## src/rtl/pdm_mic_ctrl_if.sv

```systemverilog
// Word output channel of the PDM mic controller: packed word plus valid/ready.
interface pdm_mic_ctrl_if #(
    parameter int unsigned WORD_W = 16
);
    logic [WORD_W-1:0] word_data;
    logic              word_valid;
    logic              word_ready;

    modport master (
        output word_data,
        output word_valid,
        input  word_ready
    );

    modport slave (
        input  word_data,
        input  word_valid,
        output word_ready
    );
endinterface

```

## src/rtl/pdm_mic_ctrl.sv

```systemverilog
// PDM MEMS mic sequencer: mic clock generation, warm-up gating, edge-selected
// sampling, MSB-first word packing and gated raw PDM pass-through.
module pdm_mic_ctrl #(
    parameter int unsigned CLK_DIV       = 50,
    parameter int unsigned WARMUP_CYCLES = 10000,
    parameter int unsigned WORD_W        = 16
) (
    input  logic           clk,
    input  logic           reset,
    input  logic           start,
    input  logic           stop,
    input  logic           lr_sel_cfg,
    input  logic           M_DATA,
    output logic           M_CLK,
    output logic           M_LRSEL,
    output logic           overrun,
    output logic           busy,
    output logic           audio_on,
    output logic           audio_pdm,
    pdm_mic_ctrl_if.master word
);

    localparam int unsigned DIV_W  = $clog2(CLK_DIV);
    localparam int unsigned WARM_W = $clog2(WARMUP_CYCLES + 1);
    localparam int unsigned BCNT_W = (WORD_W > 1) ? $clog2(WORD_W) : 1;

    typedef enum logic [1:0] {
        IDLE   = 2'd0,
        WARMUP = 2'd1,
        RUN    = 2'd2
    } state_t;

    state_t              state;
    logic [DIV_W-1:0]    div_cnt;
    logic [WARM_W-1:0]   warm_cnt;
    logic [BCNT_W-1:0]   bit_cnt;
    logic [WORD_W-2:0]   shreg;
    logic                stop_pend;

    logic                div_end;
    logic [DIV_W-1:0]    div_cnt_nxt;
    logic                mclk_rise;
    logic                mclk_fall;
    logic                sample_ev;
    logic                handshake;
    logic                go_idle;
    logic [WORD_W-1:0]   new_word;

    // Divider terminal count and the M_CLK edge it produces on this clk edge.
    assign div_end     = (div_cnt == DIV_W'(CLK_DIV - 1));
    assign div_cnt_nxt = div_end ? DIV_W'(0) : div_cnt + DIV_W'(1);
    assign mclk_rise   = (state != IDLE) && div_end && !M_CLK;
    assign mclk_fall   = (state != IDLE) && div_end && M_CLK;
    assign sample_ev   = M_LRSEL ? mclk_rise : mclk_fall;
    assign handshake   = word.word_valid && word.word_ready;
    assign new_word    = {shreg, M_DATA};

    // Leaving a session: warm-up stops at once, RUN waits for M_CLK low.
    assign go_idle = ((state == WARMUP) && stop) ||
                     ((state == RUN) && (stop || stop_pend) && !M_CLK);

    // Session FSM, divider, packer and all registered outputs.
    always_ff @(posedge clk or negedge reset) begin
        if (!reset) begin
            state           <= IDLE;
            div_cnt         <= '0;
            warm_cnt        <= '0;
            bit_cnt         <= '0;
            shreg           <= '0;
            stop_pend       <= 1'b0;
            M_CLK           <= 1'b0;
            M_LRSEL         <= 1'b0;
            overrun         <= 1'b0;
            busy            <= 1'b0;
            audio_on        <= 1'b0;
            audio_pdm       <= 1'b0;
            word.word_data  <= '0;
            word.word_valid <= 1'b0;
        end else begin
            if (handshake) begin
                word.word_valid <= 1'b0;
            end

            if (go_idle) begin
                state     <= IDLE;
                busy      <= 1'b0;
                audio_on  <= 1'b0;
                audio_pdm <= 1'b0;
                M_CLK     <= 1'b0;
                div_cnt   <= '0;
                bit_cnt   <= '0;
                stop_pend <= 1'b0;
            end else begin
                if (state != IDLE) begin
                    div_cnt <= div_cnt_nxt;
                    M_CLK   <= M_CLK ^ div_end;
                end

                case (state)
                    IDLE: begin
                        if (start && !stop) begin
                            state     <= WARMUP;
                            busy      <= 1'b1;
                            M_LRSEL   <= lr_sel_cfg;
                            overrun   <= 1'b0;
                            bit_cnt   <= '0;
                            shreg     <= '0;
                            warm_cnt  <= '0;
                            div_cnt   <= '0;
                            stop_pend <= 1'b0;
                        end
                    end

                    WARMUP: begin
                        if (mclk_rise) begin
                            warm_cnt <= warm_cnt + WARM_W'(1);
                            if (warm_cnt == WARM_W'(WARMUP_CYCLES - 1)) begin
                                state    <= RUN;
                                audio_on <= 1'b1;
                            end
                        end
                    end

                    RUN: begin
                        if (stop) begin
                            stop_pend <= 1'b1;
                        end
                        if (sample_ev) begin
                            audio_pdm <= M_DATA;
                            shreg     <= new_word[WORD_W-2:0];
                            if (bit_cnt == BCNT_W'(WORD_W - 1)) begin
                                bit_cnt <= '0;
                                if (!word.word_valid || word.word_ready) begin
                                    word.word_data  <= new_word;
                                    word.word_valid <= 1'b1;
                                end else begin
                                    overrun <= 1'b1;
                                end
                            end else begin
                                bit_cnt <= bit_cnt + BCNT_W'(1);
                            end
                        end
                    end

                    default: state <= IDLE;
                endcase
            end
        end
    end

endmodule

```

## src/flat_wrapper.sv

```systemverilog
// flat-port wrapper written by rule: the top's interface ports become plain ports
module pdm_mic_ctrl_flat 
#(
    parameter int unsigned CLK_DIV       = 50,
    parameter int unsigned WARMUP_CYCLES = 10000,
    parameter int unsigned WORD_W        = 16
)
  (clk, reset, start, stop, lr_sel_cfg, M_DATA, M_CLK, M_LRSEL, overrun, busy, audio_on, audio_pdm, word_word_data, word_word_valid, word_word_ready);
  pdm_mic_ctrl_if #(.WORD_W(WORD_W)) word_i ();
  input  logic clk;
  input  logic reset;
  input  logic start;
  input  logic stop;
  input  logic lr_sel_cfg;
  input  logic M_DATA;
  output logic M_CLK;
  output logic M_LRSEL;
  output logic overrun;
  output logic busy;
  output logic audio_on;
  output logic audio_pdm;
  output wire logic [$bits(word_i.word_data)-1:0] word_word_data;
  output wire logic [$bits(word_i.word_valid)-1:0] word_word_valid;
  input wire logic [$bits(word_i.word_ready)-1:0] word_word_ready;
  assign word_word_data = word_i.word_data;
  assign word_word_valid = word_i.word_valid;
  assign word_i.word_ready = word_word_ready;
  pdm_mic_ctrl #(.CLK_DIV(CLK_DIV), .WARMUP_CYCLES(WARMUP_CYCLES), .WORD_W(WORD_W)) u_core (.clk(clk), .reset(reset), .start(start), .stop(stop), .lr_sel_cfg(lr_sel_cfg), .M_DATA(M_DATA), .M_CLK(M_CLK), .M_LRSEL(M_LRSEL), .overrun(overrun), .busy(busy), .audio_on(audio_on), .audio_pdm(audio_pdm), .word(word_i));
endmodule
```

## config.mk

```make
export PLATFORM = asap7
export DESIGN_NAME = pdm_mic_ctrl_flat
export DESIGN_NICKNAME = d
export VERILOG_FILES = /design/src/rtl/pdm_mic_ctrl_if.sv /design/src/rtl/pdm_mic_ctrl.sv /design/src/flat_wrapper.sv
export SDC_FILE = /design/constraint.sdc
export NUM_CORES = 1
export LEC_CHECK = 0
export BUFFER_PORTS_ARGS = -buffer_cell BUFx2_ASAP7_75t_R
export CAP_MARGIN = 20
export CORE_MARGIN = 2.5
export CORE_UTILIZATION = 45
export CORNER = TC
export CTS_BUF_LIST = BUFx8_ASAP7_75t_R
export CTS_CLUSTER_DIAMETER = 30
export DETAILED_ROUTE_END_ITERATION = 8
export PLACE_DENSITY = 0.73
export SETUP_SLACK_MARGIN = 5.0
export SYNTH_ARGS = -nofsm -noshare
export SYNTH_HDL_FRONTEND = slang
export SYNTH_SLANG_ARGS = --single-unit
```

## constraint.sdc

```tcl
# times in ps, capacitances in fF
create_clock -name clk -period 280 [get_ports clk]
set_input_delay 14 -clock clk [delete_from_list [all_inputs] [get_ports clk]]
set_output_delay 14 -clock clk [all_outputs]
set_load 1 [all_outputs]
```

==> results.py, run 1 <==
metrics = {
    "run_status": {
        "outcome": "finished, final reports clean",
    },
    "sta": {
        "min_period_ps": 274,
        "clock_skew_ps": 2.71,
        "final.period_utilization_pct": 97.9,
        "finalSetupViolCount": 0,
        "whs_ps": 2.52,
        "relSlewSlack_pct": 61.1,
        "rsz0062_at_grt": "yes",
        "fmax_ghz": 3.65,
        "drv_slew": 0,
        "worst_pin_slew_ps": 124,
        "hold_violations": 0,
    },
    "job": {
        "drv_cap": 0,
    },
    "floorplanning": {
        "coreArea_um2": 113,
        "start_util_pct": 46.1,
        "die_width_um": 15.7,
        "rows": 39,
        "fp.dieH_um": 15.7,
        "io_pins": 30,
        "dieArea_um2": 248,
    },
    "detailed_routing": {
        "wl_m4_um": 112,
        "post_drt_wl_per_cell_um": 1.79,
        "num_vias": 3661,
        "drt_iter0_markers": 86,
        "postRouteAntennaNets": 0,
        "drc": 0,
        "routed_wirelength_um": 985,
        "wl_m2_um": 368,
        "drtPass1Iterations": 4,
        "vias_per_cell": 6.67,
        "m3_wirelength_um": 489,
    },
    "power_and_ir_drop": {
        "total_leakage_power_nw": 49.3,
        "power-per-cell-area_nw_per_um2": 8210,
        "seq_power_share_pct": 37.4,
        "combPwrFrac_pct": 15.6,
        "total_power_uw": 517,
        "intPower_uw": 350,
        "peakVddDrop_mv": 3.31,
        "p_sw_uw": 166,
        "pwr-share-clk_pct": 47.1,
        "switching_share_pct": 32.2,
    },
    "setup_path": {
        "endpoint": "u_core.warm_cnt[3]",
        "r2r_setup_slack_ps": 6,
        "critPathMaxStageDelay_ps": 59,
        "critPathLaunch": "u_core.state[1]",
        "crit_slowest_cell": "DFFASRHQNx1",
        "r2r_cells": 7,
        "endpoint_kind": "register",
        "cp_top_family": "compound AO/OA/AOI/OAI gates",
        "cp.arrival_ps": 309,
        "crit_path_start_kind": "register",
        "critPathRequiredTime_ps": 315,
        "cp_max_fo": 7,
        "crit_chain": "BUFx6f > NOR2x1 > OA211x2 > AOI221x1 > BUFx3 > AND5x2 > OA21x2",
        "reg2reg_from": "u_core.state[1]",
        "critical_path_class": "register to register",
        "path_depth": 7,
        "r2r_end": "u_core.warm_cnt[3]",
        "path_buf_inv": 2,
    },
    "cts": {
        "clock-root-buffer": "BUFx8",
        "numCtsBuffers": 9,
        "clk_pin_slew_ps": 15,
        "htree_levels": 3,
        "cts.sinks": 65,
        "clk_path_buf_depth": 2,
        "insertion_delay_ps": 53,
        "tritoncts": "done",
    },
    "placed_design": {
        "hpwl_um": 730,
        "io_buffers": 29,
        "dp.cells": 521,
        "routabilityCongestion": 0.545,
    },
    "yosys": {
        "synth_area_um2": 51.9,
        "ys_types": 44,
        "ys_seq_area_share_pct": 47.4,
        "ys.warnings.count": 1,
        "ys_ff_latch": 65,
        "syn_area_per_cell_um2": 0.151,
        "syn_inst": 344,
    },
    "global_route": {
        "gr-total-overflow": 0,
        "grt_pass1_vias": 3315,
        "grt.total_usage_pct": 4.86,
        "grt_pass1_wl_um": 1610,
        "grt_max_degree": 66,
    },
    "cells_and_area": {
        "nets": 473,
        "diodes": 0,
        "drive_gt1_share_pct": 29.3,
        "fillers": 560,
        "area_growth_pct": 21.1,
        "multi_input_area_um2": 22.2,
        "finalNonFillerCells": 549,
        "regArea_um2": 24.6,
        "final_cell_mix": "DFFASRHQNx1 (65), TIEHIx1 (65), INVx1 (55), BUFx2 (35), BUFx3 (27)",
    },
    "min_path": {
        "hold_path.class": "primary input to register",
    },
}
==> kinds of logic (layout without fill, tap and decap cells) <==
| family | after synthesis | count (layout) | synth area share [%] |
|---|---|---|---|
| AO/OA/AOI/OAI | 91 | 91 | 21.8 |
| AND/OR/NAND/NOR | 105 | 105 | 20.1 |
| buffers and inverters | 80 | 143 | 9.94 |
| XOR/XNOR | 2 | 2 | 0.646 |
| other | 1 | 65 | 0.0842 |
| flip-flops | 65 | 65 | 47.4 |
==> cell usage after synthesis <==
master	number	area, µm²
NOR2x1	11	0.962
DFFASRHQNx1	65	24.6
OR4x1	9	0.919
NOR3x1	2	0.321
BUFx4f	1	0.117
XNOR2x1	1	0.175
AO221x2	1	0.160
OAI22x1	16	2.33
NAND2x2	1	0.146
AO22x1	2	0.262
OR3x1	17	1.49
AO32x1	2	0.233
AND3x2	1	0.102
OAI21x1	2	0.233
AND5x2	1	0.292
BUFx2	7	0.510
AOI22x1	2	0.292
AO31x2	1	0.233
OR2x2	4	0.350
AOI21x1	19	2.22
TIEHIx1	1	0.0437
NAND2x1	5	0.437
AND4x2	2	0.233
OR4x2	1	0.117
AND2x2	9	0.787
AO21x1	19	1.66
BUFx8	1	0.175
AO33x2	1	0.146
XNOR2x2	1	0.160
INVx1	55	2.41
OA31x2	5	1.09
AND4x1	20	2.04
AND5x1	9	1.05
AOI221x1	1	0.204
AND3x1	12	1.05
AO21x2	1	0.102
BUFx6f	7	1.02
NAND3x1	1	0.160
AO211x2	1	0.233
INVx2	1	0.0583
BUFx12f	1	0.262
BUFx3	7	0.612
OA21x2	13	1.33
OA211x2	5	0.583
==> registers in the layout (all words and copies together), names as in the netlist, 2 cells and up <==
name                   count
u_core.word.word_data     16
u_core.shreg              15
u_core.warm_cnt           14
u_core.div_cnt             6
u_core.bit_cnt             4
u_core.state               2
==> repair_timing <==
action	in CTS	in global routing
hold endpoints to repair	68	2
hold buffers	4	1
pin swaps	0	1
setup endpoints to repair	1	27
setup buffers	1	5
gates resized for setup	0	3
cloned	0	1
==> worst register-to-register path, stage by stage, from the launching register on <==
cell	delay, ps
DFFASRHQNx1	59
BUFx6f	23
NOR2x1	11
OA211x2	36
AOI221x1	30
BUFx3	32
AND5x2	44
OA21x2	23
==> per-layer routing <==
layer | part of all wire, % | up-vias | track usage (%)
M1 | - | 1393 | -
M5 | 1.5 | 0 | 1.10
M4 | 11 | 19 | 1.66
M7 | 0 | - | 0
M3 | 50 | 230 | 9.38
M2 | 37 | 2019 | 11.5
M6 | 0 | 0 | 0
==> area by class of cell <==
cell class,instances,share of cell area [%]
inverter,56,3.92
sequential,65,39.2
tap,78,3.62
clock buffer,10,2.78
multi-input combinational,198,35.3
tie,65,4.52
clock inverter,6,0.811
timing repair buffer,71,9.85
==> worst min-delay path by stage <==
| stage | startpoint | to | cells after the start |
|---|---|---|---|
| finish | start | u_core.warm_cnt[4] | 3 |
| detailed placement | reset | u_core.word.word_data[4] | 2 |
| CTS | start | u_core.warm_cnt[4] | 3 |
| global route | start | u_core.warm_cnt[4] | 3 |
| floorplan | reset | u_core.M_CLK | 0 |
| global placement | word_word_ready | u_core.word.word_valid | 3 |
==> power groups by stage <==
stage	clock network [mW]	logic, mW	registers [mW]
after floorplan	0	0.0596	0.197
after global placement	0	0.0762	0.197
after detailed placement	0	0.0768	0.197
after CTS	0.246	0.0785	0.193
after global routing	0.256	0.0851	0.193
final	0.243	0.0804	0.193
==> per-stage QoR <==
step                      util (%)  cell area [µm²]  TNS, ps  setup WS (ps)
final                         55.9             62.9        0           5.94
after global routing          55.9             62.9   -0.105         -0.105
after CTS                     55.3             62.3        0           5.18
after detailed placement      53.0             59.6        0           7.36
after global placement        53.0             59.6        0           13.0
after floorplan                  -             54.9        0           3.78
Power figures use the tool's default switching activity.
==> run 2: changes to the inputs <==
--- a/config.mk
+++ b/config.mk
@@ -13,7 +13,7 @@
 export CTS_BUF_LIST = BUFx8_ASAP7_75t_R
 export CTS_CLUSTER_DIAMETER = 30
 export DETAILED_ROUTE_END_ITERATION = 8
-export PLACE_DENSITY = 0.73
+export PLACE_DENSITY = 0.67
 export SETUP_SLACK_MARGIN = 5.0
 export SYNTH_ARGS = -nofsm -noshare
 export SYNTH_HDL_FRONTEND = slang
==> constraint.sdc (replaced) <==
# times in ps, capacitances in fF
create_clock -name clk -period 280 [get_ports clk]
set_input_delay 42 -clock clk [delete_from_list [all_inputs] [get_ports clk]]
set_output_delay 42 -clock clk [all_outputs]
set_load 1 [all_outputs]
==> results.py, run 2 (synthesis gave the netlist of run 1 again) <==
metrics = {
    "cts": {
        "numCtsBuffers": 9,
        "tritoncts": "done",
        "clk_path_buf_depth": 2,
        "htree_levels": 3,
        "clk_pin_slew_ps": 16,
        "insertion_delay_ps": 53,
        "cts.sinks": 65,
        "clock-root-buffer": "BUFx8",
    },
    "floorplanning": {
        "start_util_pct": 46.1,
        "fp.dieH_um": 15.7,
        "coreArea_um2": 113,
        "io_pins": 30,
        "rows": 39,
        "die_width_um": 15.7,
        "dieArea_um2": 248,
    },
    "placed_design": {
        "hpwl_um": 722,
        "io_buffers": 29,
        "routabilityCongestion": 0.528,
        "dp.cells": 522,
    },
    "cells_and_area": {
        "top_register": "u_core.word.word_data",
        "drive_gt1_share_pct": 29.4,
        "fillers": 602,
        "diodes": 0,
        "final_cell_mix": "DFFASRHQNx1 (65), TIEHIx1 (65), INVx1 (55), BUFx3 (34), BUFx2 (31)",
        "largest_reg_flops": 16,
        "area_growth_pct": 21.0,
        "nets": 474,
        "finalNonFillerCells": 550,
        "largestRegisters": "u_core.word.word_data x16, u_core.shreg x15, u_core.warm_cnt x14",
        "final_core_util_pct": 55.8,
    },
    "sta": {
        "final.period_utilization_pct": 99.0,
        "relSlewSlack_pct": 67.8,
        "rsz0062_at_grt": "yes",
        "final.setup.tns_ps": 0,
        "drv_slew": 0,
        "worst_pin_slew_ps": 103,
        "hold_violations": 0,
        "finalSetupViolCount": 0,
        "clock_skew_ps": 3.27,
        "min_period_ps": 277,
        "fmax_ghz": 3.61,
    },
    "run_status": {
        "outcome": "finished, final reports clean",
    },
    "min_path": {
        "hold_path.class": "primary input to asynchronous set/reset pin",
    },
    "global_route": {
        "grt_pass1_wl_um": 1620,
        "grt.total_usage_pct": 4.87,
        "grt_max_degree": 50,
        "grt_pass1_vias": 3315,
        "gr-total-overflow": 0,
    },
    "power_and_ir_drop": {
        "peakVddDrop_mv": 5.05,
        "total_leakage_power_nw": 49.2,
        "power-per-cell-area_nw_per_um2": 8150,
        "total_power_uw": 512,
    },
    "setup_path": {
        "crit_path_start_kind": "register",
        "critical_path_class": "register to register",
        "endpoint_kind": "register",
        "critPathRequiredTime_ps": 315,
        "cp_max_fo": 8,
        "cp.arrival_ps": 312,
    },
    "detailed_routing": {
        "drtPass1Iterations": 3,
        "postRouteAntennaNets": 0,
        "vias_per_cell": 6.79,
        "num_vias": 3734,
        "wl_m4_um": 108,
        "wl_m2_um": 404,
        "routed_wirelength_um": 1020,
        "drt_iter0_markers": 41,
        "m3_wirelength_um": 490,
        "post_drt_wl_per_cell_um": 1.86,
        "drc": 0,
    },
    "job": {
        "drv_cap": 0,
    },
}
## run 2: area by class of cell
cell class              instances  area (µm²)  area share (%)
clock buffers                   9        1.57            2.51
well taps                      78        2.27            3.62
repair buffers                 71        6.11            9.72
clock inverters                 7       0.554           0.882
flip-flops and latches         65        24.6            39.2
multi-input cells             199        22.4            35.6
tie cells                      65        2.84            4.52
inverters                      56        2.46            3.92
## run 2: worst max-delay path, cell delays in order (launching register included)
cell         delay, ps
DFFASRHQNx1         81
AND2x2              46
OR4x1               46
OR3x1               36
XNOR2x2             31
AND2x2              19
## run 2: where the power goes
| part | total (mW) | leakage [nW] | switching [mW] | internal, mW |
|---|---|---|---|---|
| combinational | 0.0846 | 36.0 | 0.0509 | 0.0337 |
| clock | 0.236 | 2.76 | 0.116 | 0.120 |
| sequential | 0.192 | 10.4 | 0.00450 | 0.187 |
## run 2: repair_timing
| item | 4_1_cts | 5_1_grt |
|---|---|---|
| pin swaps | 0 | 6 |
| setup buffers | 3 | 5 |
| endpoints found under the hold margin | 16 | 0 |
| hold buffers | 1 | 0 |
| resized for setup | 1 | 3 |
| endpoints found under the setup margin | 22 | 46 |
| gates cloned | 0 | 3 |
## run 2: worst paths after layout
| kind | from | cells past startpoint | to | slack (ps) |
|---|---|---|---|---|
| max | u_core.state[1] | 5 | u_core.div_cnt[5] | 3 |
| min | reset | 2 | u_core.word.word_data[3] | 12 |
| max reg2reg | u_core.state[1] | 5 | u_core.div_cnt[5] | 3 |
| min reg2reg | u_core.shreg[14] | 1 | u_core.shreg[14] | 57 |
| max in group asynchronous | reset | 3 | u_core.warm_cnt[9] | 177 |
| min in group clk | word_word_ready | 3 | u_core.word.word_valid | 17 |
## run 2: layer usage
metal / global-route usage, % / up-vias / share of wire, %
M1: - / 1396 / -
M6: 0 / 0 / 0
M4: 1.46 / 20 / 11
M5: 1.19 / 0 / 1.8
M7: 0 / - / 0
M2: 12.0 / 2098 / 40
M3: 9.14 / 220 / 48
## run 2: per-stage QoR
stage | cell area, µm² | setup slack (ps) | hold WS (ps)
final | 62.8 | 2.89 | 11.7
after global routing | 62.8 | -4.87 | 11.6
after CTS | 62.1 | 4.70 | 12.5
after detailed placement | 59.6 | 1.31 | 55.1
after global placement | 59.6 | 5.69 | 54.6
after floorplan | 54.9 | 3.78 | 20.8
